==> src/rtl/mem_arbiter_if.sv <==
// mem_arbiter_if: one requester port of the byte-RAM arbiter.
//   req    requester -> arbiter  transaction request, held until ack
//   we     requester -> arbiter  1 = write, 0 = read; stable while req
//   addr   requester -> arbiter  byte address; stable while req
//   wdata  requester -> arbiter  write data; stable while req
//   rdata  arbiter -> requester  read data, valid while ack=1, held until next read
//   ack    arbiter -> requester  one-cycle completion pulse
// Modports: master (requester side), slave (arbiter side).
interface mem_arbiter_if #(
  parameter int addr_width = 9
) ();
  logic                  req;
  logic                  we;
  logic [addr_width-1:0] addr;
  logic [7:0]            wdata;
  logic [7:0]            rdata;
  logic                  ack;

  modport master (output req, we, addr, wdata, input rdata, ack);
  modport slave  (input req, we, addr, wdata, output rdata, ack);
endinterface

==> src/rtl/mem_arbiter.sv <==
// mem_arbiter: shares one byte-wide block RAM between port0 (cpu) and port1
// (serial loader / debug monitor). One read or write transaction is in flight
// at a time; each completes with a one-cycle ack on its port.
// RAM model assumed: synchronous write on ram_write, registered read (data
// valid one cycle after ram_raddr is driven).
//
// Ports:
//   clk, reset           clock; synchronous active-high reset
//   port0, port1         requester interfaces (mem_arbiter_if.slave)
//   ram_raddr/ram_waddr  RAM read/write addresses, held when idle
//   ram_data_in          RAM write data
//   ram_write            one-cycle RAM write strobe
//   ram_data_out         RAM registered read data
//   grant                port owning the current or last transaction
//   busy                 1 whenever the FSM is not IDLE
//
// Configuration: define MEM_ARB_FIXED_PRIO_EN for fixed priority (port0 wins
// every tie). Default build is round-robin.
module mem_arbiter #(
  parameter int addr_width = 9
) (
  input  logic                  clk,
  input  logic                  reset,
  mem_arbiter_if.slave          port0,
  mem_arbiter_if.slave          port1,
  output logic [addr_width-1:0] ram_raddr,
  output logic [addr_width-1:0] ram_waddr,
  output logic [7:0]            ram_data_in,
  output logic                  ram_write,
  input  logic [7:0]            ram_data_out,
  output logic                  grant,
  output logic                  busy
);

  typedef enum logic [2:0] {IDLE, RD_WAIT, RD_CAP, WR, DONE} state_e;

  state_e                state_q, state_d;
  logic                  grant_q, grant_d;
  logic                  last_q, last_d;
  logic                  ack0_q, ack0_d;
  logic                  ack1_q, ack1_d;
  logic [7:0]            rdata0_q, rdata0_d;
  logic [7:0]            rdata1_q, rdata1_d;
  logic [addr_width-1:0] raddr_q, raddr_d;
  logic [addr_width-1:0] waddr_q, waddr_d;
  logic [7:0]            wdata_q, wdata_d;
  logic                  ram_write_q, ram_write_d;
  logic                  busy_q, busy_d;

  logic                  win;
  logic                  win_we;
  logic [addr_width-1:0] win_addr;
  logic [7:0]            win_wdata;

  // Winner selection, only consulted in IDLE.
  always_comb begin
`ifdef MEM_ARB_FIXED_PRIO_EN
    win = port0.req ? 1'b0 : 1'b1;
`else
    // On a tie the port that did not go last wins; otherwise the lone requester.
    win = (port0.req && port1.req) ? ~last_q : port1.req;
`endif
    win_we    = win ? port1.we    : port0.we;
    win_addr  = win ? port1.addr  : port0.addr;
    win_wdata = win ? port1.wdata : port0.wdata;
  end

  always_comb begin
    // NOTE: every signal gets a default (hold) first so no path leaves it
    // unassigned, which would otherwise infer a latch.
    state_d     = state_q;
    grant_d     = grant_q;
    last_d      = last_q;
    ack0_d      = ack0_q;
    ack1_d      = ack1_q;
    rdata0_d    = rdata0_q;
    rdata1_d    = rdata1_q;
    raddr_d     = raddr_q;
    waddr_d     = waddr_q;
    wdata_d     = wdata_q;
    ram_write_d = ram_write_q;

    unique case (state_q)
      IDLE: begin
        if (port0.req || port1.req) begin
          grant_d = win;
          last_d  = win;
          if (win_we) begin
            waddr_d     = win_addr;
            wdata_d     = win_wdata;
            ram_write_d = 1'b1;
            state_d     = WR;
          end else begin
            raddr_d = win_addr;
            state_d = RD_WAIT;
          end
        end
      end
      // RAM registers the read address at the end of this cycle.
      RD_WAIT: state_d = RD_CAP;
      RD_CAP: begin
        if (grant_q) begin
          rdata1_d = ram_data_out;
          ack1_d   = 1'b1;
        end else begin
          rdata0_d = ram_data_out;
          ack0_d   = 1'b1;
        end
        state_d = DONE;
      end
      WR: begin
        ram_write_d = 1'b0;
        ack0_d      = ~grant_q;
        ack1_d      = grant_q;
        state_d     = DONE;
      end
      // Ack is visible here; returning through IDLE only after the requester
      // has had its edge to drop req prevents a re-grant on a stale request.
      DONE: begin
        ack0_d  = 1'b0;
        ack1_d  = 1'b0;
        state_d = IDLE;
      end
      default: state_d = IDLE;
    endcase

    busy_d = (state_d != IDLE);
  end

  always_ff @(posedge clk) begin
    if (reset) begin
      state_q     <= IDLE;
      grant_q     <= 1'b0;
      last_q      <= 1'b1;  // port0 wins the first tie
      ack0_q      <= 1'b0;
      ack1_q      <= 1'b0;
      rdata0_q    <= '0;
      rdata1_q    <= '0;
      raddr_q     <= '0;
      waddr_q     <= '0;
      wdata_q     <= '0;
      ram_write_q <= 1'b0;
      busy_q      <= 1'b0;
    end else begin
      // NOTE: non-blocking assignments so every flop samples pre-edge values.
      state_q     <= state_d;
      grant_q     <= grant_d;
      last_q      <= last_d;
      ack0_q      <= ack0_d;
      ack1_q      <= ack1_d;
      rdata0_q    <= rdata0_d;
      rdata1_q    <= rdata1_d;
      raddr_q     <= raddr_d;
      waddr_q     <= waddr_d;
      wdata_q     <= wdata_d;
      ram_write_q <= ram_write_d;
      busy_q      <= busy_d;
    end
  end

  assign port0.ack   = ack0_q;
  assign port1.ack   = ack1_q;
  assign port0.rdata = rdata0_q;
  assign port1.rdata = rdata1_q;
  assign ram_raddr   = raddr_q;
  assign ram_waddr   = waddr_q;
  assign ram_data_in = wdata_q;
  assign ram_write   = ram_write_q;
  assign grant       = grant_q;
  assign busy        = busy_q;

endmodule

==> src/flat_wrapper.sv <==
// flat-port wrapper written by rule: the top's interface ports become plain ports
module mem_arbiter_flat 
#(
  parameter int addr_width = 9
)
  (clk, reset, ram_raddr, ram_waddr, ram_data_in, ram_write, ram_data_out, grant, busy, port0_req, port0_we, port0_addr, port0_wdata, port0_rdata, port0_ack, port1_req, port1_we, port1_addr, port1_wdata, port1_rdata, port1_ack);
  mem_arbiter_if #(.addr_width(addr_width)) port0_i ();
  mem_arbiter_if #(.addr_width(addr_width)) port1_i ();
  input  logic clk;
  input  logic reset;
  output logic [addr_width-1:0] ram_raddr;
  output logic [addr_width-1:0] ram_waddr;
  output logic [7:0] ram_data_in;
  output logic ram_write;
  input  logic [7:0] ram_data_out;
  output logic grant;
  output logic busy;
  input wire logic [$bits(port0_i.req)-1:0] port0_req;
  input wire logic [$bits(port0_i.we)-1:0] port0_we;
  input wire logic [$bits(port0_i.addr)-1:0] port0_addr;
  input wire logic [$bits(port0_i.wdata)-1:0] port0_wdata;
  output wire logic [$bits(port0_i.rdata)-1:0] port0_rdata;
  output wire logic [$bits(port0_i.ack)-1:0] port0_ack;
  input wire logic [$bits(port1_i.req)-1:0] port1_req;
  input wire logic [$bits(port1_i.we)-1:0] port1_we;
  input wire logic [$bits(port1_i.addr)-1:0] port1_addr;
  input wire logic [$bits(port1_i.wdata)-1:0] port1_wdata;
  output wire logic [$bits(port1_i.rdata)-1:0] port1_rdata;
  output wire logic [$bits(port1_i.ack)-1:0] port1_ack;
  assign port0_i.req = port0_req;
  assign port0_i.we = port0_we;
  assign port0_i.addr = port0_addr;
  assign port0_i.wdata = port0_wdata;
  assign port0_rdata = port0_i.rdata;
  assign port0_ack = port0_i.ack;
  assign port1_i.req = port1_req;
  assign port1_i.we = port1_we;
  assign port1_i.addr = port1_addr;
  assign port1_i.wdata = port1_wdata;
  assign port1_rdata = port1_i.rdata;
  assign port1_ack = port1_i.ack;
  mem_arbiter #(.addr_width(addr_width)) u_core (.clk(clk), .reset(reset), .port0(port0_i), .port1(port1_i), .ram_raddr(ram_raddr), .ram_waddr(ram_waddr), .ram_data_in(ram_data_in), .ram_write(ram_write), .ram_data_out(ram_data_out), .grant(grant), .busy(busy));
endmodule
==> config.mk <==
export PLATFORM = asap7
export DESIGN_NAME = mem_arbiter_flat
export DESIGN_NICKNAME = d
export VERILOG_FILES = /design/src/rtl/mem_arbiter_if.sv /design/src/rtl/mem_arbiter.sv /design/src/flat_wrapper.sv
export SDC_FILE = /design/constraint.sdc
export NUM_CORES = 1
export LEC_CHECK = 0
export BUFFER_PORTS_ARGS = -buffer_cell BUFx2_ASAP7_75t_R
export CAP_MARGIN = 15
export CORE_MARGIN = 1.2
export CORE_UTILIZATION = 47
export CORNER = TC
export DETAILED_ROUTE_END_ITERATION = 7
export PLACE_DENSITY_LB_ADDON = 0.08
export RECOVER_POWER = 50
export SETUP_SLACK_MARGIN = 5.0
export SLEW_MARGIN = 20
export SYNTH_ARGS = -nofsm -noshare
export SYNTH_HDL_FRONTEND = slang
export SYNTH_SLANG_ARGS = --single-unit
==> constraint.sdc <==
# times in ps, capacitances in fF
create_clock -name clk -period 310 [get_ports clk]
set_clock_uncertainty 20 [all_clocks]
set_input_delay 62 -clock clk [delete_from_list [all_inputs] [get_ports clk]]
set_output_delay 62 -clock clk [all_outputs]
set_load 2 [all_outputs]
Yosys cells after proc, flatten, opt, wreduce, memory -nomap -nowiden

Cells that the tools add are included.

Flip-flop bits (word level): 51
Output and inout bits: 47
Logic and storage cells: 52
Bits of input ports: 48

Mux-type cells: 14
Equality and inequality tests: 8
Bitwise operators: 3
Reductions and logical operators: 15

Operators with widths:

| kind                                                            | count |
|---|---|
| 2-bit AND reduction                                             | 5 |
| 9-bit two-way mux                                               | 1 |
| 3-bit one-hot mux with 3 select lines                           | 1 |
| 3-bit AND reduction                                             | 3 |
| 8-bit two-way mux                                               | 1 |
| 3-bit by 2-bit == test with 1-bit output, second input constant | 2 |
| 1-bit two-way mux                                               | 6 |
| 2-bit by 1-bit != test with 1-bit output, second input constant | 3 |
| 1-bit one-hot mux with 3 select lines                           | 2 |
| 3-bit nonzero test                                              | 2 |
| 3-bit by 1-bit == test with 1-bit output, second input constant | 1 |
| 3-bit == test, second input constant                            | 1 |
| 3-bit logical NOT                                               | 1 |
| 3-bit two-way mux                                               | 1 |
| 1-bit NOT                                                       | 3 |
| 2-bit two-way mux                                               | 1 |
| 2-bit != test, second input constant                            | 1 |
| 1-bit one-hot mux with 2 select lines                           | 1 |
| 2-bit nonzero test                                              | 1 |
| 2-bit OR reduction                                              | 1 |
| 1-bit logical AND                                               | 1 |
| 1-bit logical OR                                                | 1 |

Longest topological paths before layout

Gate-level depths: netlist of the first run.

Depth after elaboration: 7
Gate-level depth with buffers: 7
Gate-level depth less buffers: 5

Least setup slack after synthesis of the first run

Ideal clock, no wire load.

Path type: register -> register
Start: reg u_core.state_q[1]
End: reg u_core.rdata1_q[6], in the netlist u_core.port1.rdata[6]
Clock period less this slack: 273.9 ps
Slack: 36.1 ps
Setup time: 20.1 ps
Data required time: 269.9 ps
Arrival: 233.8 ps
Buffers on the path: 2
Cell stages (with the launch flop): 8
Cells stage by stage: DFFHQNx1 -> INVx1 -> NAND2x1 -> OR3x1 -> BUFx2 -> BUFx2 -> NAND2x1 -> OA211x2

Cells in the longest elaborated chain, start to end: 2

RTL lines:

| what                                     | RTL line           | text |
|---|---|---|
| from (decl)                              | mem_arbiter.sv:37  | `state_e state_q, state_d;` |
| from (signal assigned)                   | mem_arbiter.sv:146 | `state_q <= state_d;` |
| 3-bit by 2-bit == test with 1-bit output | mem_arbiter.sv:83  | `unique case (state_q)` |
| 2-bit AND reduction (no source line)     | -                  |  |
| to (signal assigned)                     | mem_arbiter.sv:152 | `rdata1_q <= rdata1_d;` |
| to (decl)                                | mem_arbiter.sv:43  | `logic [7:0] rdata1_q, rdata1_d;` |

Every way passes these cells.
A chain may end at the register's enable or synchronous reset.

Final worst setup path of the first run

Start: reg u_core.state_q[1]
End: reg u_core.wdata_q[2], in the netlist u_core.ram_data_in[2]

Cells in the longest elaborated chain, start to end: 2

RTL lines:

| what                                 | RTL line           | text |
|---|---|---|
| 3-bit logical NOT                    | mem_arbiter.sv:83  |  |
| 3-bit AND reduction (no source line) | -                  |  |
| to (signal assigned)                 | mem_arbiter.sv:155 | `wdata_q <= wdata_d;` |
| to (decl)                            | mem_arbiter.sv:46  | `logic [7:0] wdata_q, wdata_d;` |

Every way passes these cells.

==> run metrics, run 1 <==
final setup fails 0; Pins Over Slew Limit 0; total number of yosys warnings 1; hold-fix buffers at CTS 0; post-synth net total 340; Power Dens Cells 11,600 mW/mm^2; PortBufs 94; Netlist cell types 24; Critical Path Source u_core.state_q[1]; FF-to-FF End u_core.ram_data_in[2]; Startpoint Class register; I/O pin total 95; Initial Utilization 49.7%; normalized max-slew margin between 60% and 70%; H-tree depth 2; Syn Inst Count a little under 300; Area growth, synth to finish 24.4%; Clock power frac 22.1%; Die H between 10 and 15 um; combinational share of power 30.1%; Post-Layout Cell Count between 400 and 500; CTS tree done; final hold slack 7.11 ps; Fin. Hold Viols 0; post-CTS sizing 0; layout net count ~430; Tot Pwr 521 uW; Synth Cell Area 36.2 sq um; Clk pin slew, worst setup/hold paths 50 ps; Longest Clk Path Bufs 2; Top FF cell, synth DFFHQNx1; iteration-0 DRC count of the detailed router 46; largest net degree at the start of global routing 24; # fillers 422; Critical Path Sink u_core.ram_data_in[2]; FP Rows 31; core area 72.8 sq um; placed cells 436; maximum VDD drop roughly 0.0031 V; Sw Pwr 165 uW; worst-path maximum fanout 18; Leak a little under 40 nW; number of global-route vias before repair 2,582; GRT overflow 0; Worst EP arrival 315 ps; GPL Wtd Cong slightly above 0.5; status complete, no violations; antenna cells 0; Synth async-reset ratio 0%; DP HPWL between 500 and 600 um; internal power ~360 uW; R2R cell count 4; Final period util between 90% and 100%; footprint of the multi-input gates 17.4 sq um; register area 14.9 sq um; Routed Antenna Nets 0; RSZ-0062 raised after global routing no; reg-to-reg startpoint u_core.state_q[1]; maxcap violations 0; CTS root buf BUFx2; worst-margin pin slew approximately 130 ps; Setup Fix Bufs, Post-CTS 0; TNS Setup 0 ps; fmax 3540 MHz; first-pass GRT wire length roughly 1.2 mm; worst-skew pair later-pin latency 59 ps; sw frac 31.6%; Post-DP Area 44.0 sq um; critical path type reg2reg; Layout Cell Area excl Fill 45.0 sq um; Total GRT Usage 7.05%; Post-Syn Area per Cell 0.124 sq um; die area 125 sq um; clock sinks between 50 and 60; Worst Path Required ~340 ps; synthesized flop and latch total 51; worst hold path class in2reg; Sequential Power Share 47.8%; Vias/cell 6.03; share of cells above drive strength 1 between 40 and 50%; via count 2,679; R2R setup slack between 20 and 30 ps; die span in x 11.2 um; final wirelength 723 um; first-pass iteration count of the detailed router 2; # DRC 0; sequential share of the synthesized area about two fifths; routed length per instance 1.63 um; CTS Buf Count 5; CP endpoint kind register; Tmin final 282 ps
==> Yosys cell counts, types with 2 or more instances <==
| master | instances | area (sq um) |
|---|---|---|
| NAND2x1 | 55 | 4.81 |
| DFFHQNx1 | 51 | 14.9 |
| INVx1 | 51 | 2.23 |
| AO21x1 | 20 | 1.75 |
| OA211x2 | 19 | 2.22 |
| BUFx2 | 16 | 1.17 |
| OA21x2 | 12 | 1.22 |
| OAI21x1 | 12 | 1.40 |
| AND4x1 | 9 | 0.919 |
| AOI211x1 | 9 | 1.57 |
| AOI21x1 | 9 | 1.05 |
| OR2x2 | 9 | 0.787 |
| AND3x1 | 5 | 0.437 |
| OR3x1 | 3 | 0.262 |
| AND2x2 | 2 | 0.175 |
| BUFx6f | 2 | 0.292 |
==> state kept, by name, summed over array words and instances (netlist names) <==
register / count
u_core.ram_data_in: 8
u_core.port1.ack: 1
u_core.state_q: 3
u_core.busy: 1
u_core.last_q: 1
u_core.port0.ack: 1
u_core.ram_raddr: 9
u_core.grant: 1
u_core.ram_waddr: 9
u_core.port0.rdata: 8
u_core.port1.rdata: 8
u_core.ram_write: 1
==> metrics by stage <==
stage / utilization (%) / worst slack, ps
after floorplan: - / 36.1
after global placement: 60.5 / 26.3
after detailed placement: 60.5 / 23.4
after CTS: 61.8 / 27.0
after global routing: 61.8 / 18.1
final: 61.8 / 27.6
==> metal layers <==
layer	routed length, um	up-vias	GRT usage (%)
M7	0	-	0
M6	0	0	0
M5	43	0	2.84
M4	75	51	3.46
M3	310	147	12.5
M2	293	1358	15.9
M1	-	1123	-
==> cell type report <==
type | instances | area share (%)
Tap cell | 62 | 4.02
Timing Repair Buffer | 101 | 17.0
Clock inverter | 2 | 0.324
Multi-Input combinational cell | 170 | 38.8
Sequential cell | 51 | 33.1
Clock buffer | 6 | 1.78
Inverter | 52 | 5.09
==> worst min-delay path by stage <==
stage,startpoint,end,cells after the start
CTS,ram_data_out[1],u_core.port1.rdata[1],2
detailed placement,u_core.ram_data_in[2],u_core.ram_data_in[2],1
global route,ram_data_out[1],u_core.port1.rdata[1],2
floorplan,u_core.ram_data_in[0],u_core.ram_data_in[0],1
finish,ram_data_out[3],u_core.port1.rdata[3],2
global placement,u_core.ram_data_in[1],u_core.ram_data_in[1],1
==> layout by cell type, fill, tap and decap left out <==
master and instances:
AND4x1 9, OR3x1 3, AO21x2 1, BUFx6f 3, INVx3 2, AO21x1 20
BUFx3 4, AND3x1 5, OR2x2 9, AOI211x1 9, BUFx2 99, NOR2x2 1
OA21x2 12, OA211x2 19, AO211x2 1, NAND2x1 55, NAND2x2 1, AO32x1 1
DFFHQNx1 51, BUFx24 1, AOI21x1 9, NOR2x1 1, OAI21x1 12, INVx2 1
INVx1 51, AND2x2 2
==> logic make-up after synthesis <==
kind of cell           count (synthesis)  share of synthesized area (%)
AOI/OAI and AO/OA                     84                           26.7
buffers and inverters                 71                           10.7
DFF                                   51                           41.1
and+or+nand+nor                       86                           21.5
==> worst max-delay path: stages (launching register included) <==
cell	delay, ps
DFFHQNx1	76
OA211x2	53
AND2x2	31
NAND2x2	55
AOI211x1	37
==> power groups by stage <==
stage | logic [mW] | registers, mW | clock network [mW]
after floorplan | 0.116 | 0.255 | 0
after CTS | 0.159 | 0.249 | 0.117
after detailed placement | 0.158 | 0.258 | 0
after global routing | 0.167 | 0.250 | 0.122
after global placement | 0.158 | 0.259 | 0
final | 0.157 | 0.249 | 0.115
No activity file was read; power rests on OpenSTA's default activity.
==> run 2: changes to the inputs <==
HOLD_SLACK_MARGIN = 10.0   (was not set)
==> run metrics, run 2 (same netlist as run 1, synthesis figures left out) <==
iteration-0 DRC count of the detailed router 75 (+63%); PnR worst setup slack 26.1 ps (-1.53 ps); number of global-route vias before repair 2,630 (+1.9%); status complete, no violations; Buf/Inv on CP 0 (unchanged); CTS root buf BUFx2; first-pass iteration count of the detailed router 4 (+2); DR WL M4 73 um (-2.7%); fin util 62.6% (+0.80 points); Power Dens Cells 11,500 mW/mm^2 (-0.98%); clock sinks 51 (unchanged); Pins Over Slew Limit 0 (unchanged); M4 Usage GRT 3.33% (-0.13 points); worst-skew pair later-pin latency 59 ps (about the same); Initial Utilization 49.7% (unchanged); maximum VDD drop 0.00314 V (about the same); die area 125 sq um (unchanged); largest net degree at the start of global routing 24 (unchanged); leading cell type in the layout, fill and taps excluded BUFx2; RSZ-0062 raised after global routing no; CP endpoint kind register; Post-DP Area 44.0 sq um (unchanged); I/O pin total 95 (unchanged); first-pass GRT wire length 1.17 mm (+1.4%); most frequent cells in the layout 107 x BUFx2, 55 x NAND2x1, 51 x INVx1, 51 x DFFHQNx1, 20 x AO21x1; Longest Clk Path Bufs 2 (unchanged); via count 2,710 (+1.2%); M2 global-route usage 16.2% (+0.28 points); # fillers 423 (+0.24%); # DRC 0 (unchanged); die span in x 11.2 um (unchanged); CTS tree done; M2 wire length 296 um (+1.0%); Routed Antenna Nets 0 (unchanged); TNS Setup 0 ps (unchanged); PortBufs 94 (unchanged); Largest delay share family, worst path compound AO/OA/AOI/OAI gates; Area growth, synth to finish 26.0%; Worst Path Required 342 ps (about the same); Worst EP arrival 316 ps (about the same); layout net count 437 (+1.9%); Final period util 91.6% (+0.49 points); GRT overflow 0 (unchanged); Die H 11.2 um (unchanged); fmax 3520 MHz (-0.54%); critical path type reg2reg; CTS Buf Count 5 (unchanged); final wirelength 730 um (+0.97%); worst hold path class in2reg; max incr delay on CP 76 ps (about the same); Tmin final 284 ps (+1.53 ps); Tot Pwr 522 uW (+0.31%); Clk pin slew, worst setup/hold paths 48 ps (-2 ps); GPL Wtd Cong 0.514 (unchanged); normalized max-slew margin 60.2% (about the same); Startpoint Class register; DP HPWL 547 um (unchanged); footprint of the multi-input gates 17.4 sq um (unchanged); FP Rows 31 (unchanged); Fin. Hold Viols 0 (unchanged); CP Cell Sequence OA211x2, AND2x2, NAND2x2, AOI211x1; M3 usage 12.8% (+0.32 points); maxcap violations 0 (unchanged); Total GRT Usage 7.16% (+0.11 points); DR WL M3 315 um (+1.6%); worst-margin pin slew 128 ps (-0.0896 ps); gr busiest metal M2; Layout Cell Area excl Fill 45.6 sq um (+1.3%); dpl ws 23.4 ps (unchanged); final setup fails 0 (unchanged); share of cells above drive strength 1 42.1% (+1.2 points); antenna cells 0 (unchanged); Vias/cell 6.00 (-0.63%); worst-path maximum fanout 18 (unchanged); core area 72.8 sq um (unchanged); Leak 39.6 nW (+1.4%); CP max stage cell DFFHQNx1; H-tree depth 2 (unchanged); routed length per instance 1.62 um (-0.82%); register area 14.9 sq um (unchanged)
run 2: cell types whose count changed in the layout (fill, tap and decap cells not counted), sizes merged:
| cell | delta |
|---|---|
| BUF | +8 |
run 2: path summary, 6_finish.rpt:
path | from | endpoint | slack [ps] | cells after the start
worst min-delay path | reset | u_core.ram_waddr[7] | 17 | 3
worst max-delay path | u_core.state_q[1] | u_core.ram_data_in[1] | 26 | 4
worst min register to register | u_core.ram_data_in[2] | u_core.ram_data_in[2] | 38 | 1
worst max register to register | u_core.state_q[1] | u_core.ram_data_in[1] | 26 | 4
run 2: repair_timing:
item / 4_1_cts / 5_1_grt
resized for setup: 0 / 0
hold buffers: 8 / 0
setup endpoints to repair: 0 / 0
setup buffers: 0 / 0
hold endpoints to repair: 16 / 0
run 2: final cells by class:
class | instances | share of cell area (%)
timing repair buffer | 109 | 18.0
multi-input combinational | 170 | 38.3
inverter | 52 | 5.02
clock buffer | 6 | 1.76
tap | 62 | 3.97
clock inverter | 2 | 0.320
sequential | 51 | 32.6
run 2: metrics by stage:
step,hold WS (ps),instances
after floorplan,36.6,292
after global placement,38.3,436
after detailed placement,38.4,436
after CTS,16.2,452
after global routing,15.5,452
final,16.9,452
run 2: power breakdown:
part           internal (mW)  switching, mW
sequential             0.233         0.0162
clock                 0.0512         0.0637
combinational         0.0735         0.0851
total                  0.357          0.165
run 2: worst register-to-register path, delay by kind of cell, from the launching register on:
family / cells / stage delay [ps]
and+or+nand+nor: 2 / 86
AOI/OAI and AO/OA: 2 / 95
DFF: 1 / 76
run 2: layer usage:
metal  vias up  part of all wire [%]
M1        1139                     -
M2        1363                    41
M3         158                    43
M4          50                    10
M5           0                   6.0
M6           0                     0
M7           -                     0
==> run 3: changes to the inputs <==
ABC_CLOCK_PERIOD_IN_PS = 340   (was not set)
clock period = 340 ps   (was 310 ps; I/O delays follow)
==> run metrics, run 3 (same netlist as run 1, synthesis figures left out) <==
CTS root buf BUFx2; die span in x 11.2 um (unchanged); CP endpoint kind register; final setup fails 0 (unchanged); worst-margin pin slew 136 ps (+8.18 ps); Worst EP arrival 330 ps (+14 ps); Tmin final 299 ps (+15.2 ps); post-CTS sizing 0 (unchanged); Vias/cell 6.00 (about the same); CTS tree done; die area 125 sq um (unchanged); iteration-0 DRC count of the detailed router 53 (-29%); Worst Path Required 371 ps (+29 ps); hold-fix buffers at CTS 0 (-8); number of global-route vias before repair 2,629 (-0.038%); maximum VDD drop 0.00336 V (+7.2%); worst-path maximum fanout 18 (unchanged); routed length per instance 1.62 um (+0.16%); maxcap violations 0 (unchanged); clock sinks 51 (unchanged); first-pass iteration count of the detailed router 2 (-2); RSZ-0062 raised after global routing no; first-pass GRT wire length 1.16 mm (-0.60%); Routed Antenna Nets 0 (unchanged); share of cells above drive strength 1 40.5% (-1.5 points); fmax 3340 MHz (-5.1%); DR WL M4 67 um (-8.2%); layout net count 427 (-2.3%); GPL Wtd Cong 0.525 (+2.2%); DR WL M3 309 um (-1.9%); Area growth, synth to finish 23.8%; Startpoint Class register; critical path type reg2reg; normalized max-slew margin 57.6% (-2.6 points); leading cell type in the layout, fill and taps excluded BUFx2; Clk pin slew, worst setup/hold paths 47 ps (about the same); GRT overflow 0 (unchanged); DP HPWL 559 um (+2.3%); M2 wire length 292 um (-1.4%); Initial Utilization 49.7% (unchanged); I/O pin total 95 (unchanged); core area 72.8 sq um (unchanged); via count 2,652 (-2.1%); worst hold path class in2reg; Total GRT Usage 7.04% (-0.12 points); TNS Setup 0 ps (unchanged); # DRC 0 (unchanged); worst-skew pair later-pin latency 58 ps (about the same); Leak 38.7 nW (-2.4%); Die H 11.2 um (unchanged); PortBufs 94 (unchanged); Setup Fix Bufs, Post-CTS 0 (unchanged); Pins Over Slew Limit 0 (unchanged); antenna cells 0 (unchanged); H-tree depth 2 (unchanged); Power Dens Cells 10,700 mW/mm^2 (-6.6%); final wirelength 715 um (-2.1%); status complete, no violations; final hold slack 16.0 ps (-0.877 ps); Fin. Hold Viols 0 (unchanged); Final period util 88.0% (-3.6 points); most frequent cells in the layout 99 x BUFx2, 55 x NAND2x1, 51 x INVx1, 51 x DFFHQNx1, 20 x AO21x1; FP Rows 31 (unchanged); CTS Buf Count 5 (unchanged); largest net degree at the start of global routing 25 (+4.2%); Longest Clk Path Bufs 2 (unchanged)
==> run 3: cell types whose count changed in the layout (fill, tap and decap cells not counted) <==
cell    previous run  this run
BUFx2            107        99
BUFx4f             0         2
BUFx6f             3         1
INVx3              2         0
==> run 3: through the flow <==
stage / worst slack, ps / cells / util (%) / power (mW) / instance area (sq um)
floorplan: 66.1 / 292 / - / 0.339 / 36.2
global placement: 28.3 / 434 / 60.1 / 0.378 / 43.8
detailed placement: 30.3 / 434 / 60.1 / 0.379 / 43.8
CTS: 43.7 / 442 / 61.6 / 0.484 / 44.8
global route: 29.0 / 442 / 61.6 / 0.496 / 44.8
finish: 40.8 / 442 / 61.6 / 0.480 / 44.8
==> run 3: final timing paths <==
check,from,endpoint,slack [ps],cells past startpoint
min,ram_data_out[1],u_core.port0.rdata[1],16,2
max reg2reg,u_core.state_q[1],u_core.ram_data_in[7],41,4
min reg2reg,u_core.ram_data_in[2],u_core.ram_data_in[2],38,1
max,u_core.state_q[1],u_core.ram_data_in[7],41,4
==> run 3: critical path, stage by stage (launching register included) <==
cell and delay [ps]:
DFFHQNx1 77, OA211x2 54, AND2x2 39, NAND2x2 61
AOI211x1 37
==> run 3: routing by layer <==
layer / vias to the layer above / GRT usage (%) / share of wire, %
M3: 142 / 12.7 / 43
M2: 1342 / 15.9 / 41
M5: 0 / 2.88 / 6.3
M7: - / 0 / 0
M6: 0 / 0 / 0
M1: 1119 / - / -
M4: 49 / 3.17 / 9.4
==> run 3: cell type report <==
cell class | instances | area, sq um
tap | 62 | 1.81
timing repair buffer | 99 | 7.35
inverter | 52 | 2.29
fill | 451 | 28.0
clock buffer | 8 | 1.04
multi-input combinational | 170 | 17.4
sequential | 51 | 14.9
==> run 3: report_power, final <==
part	total (mW)	internal [mW]	switching, mW
registers	0.227	0.212	0.0145
logic	0.142	0.0649	0.0773
clock network	0.111	0.0548	0.0561
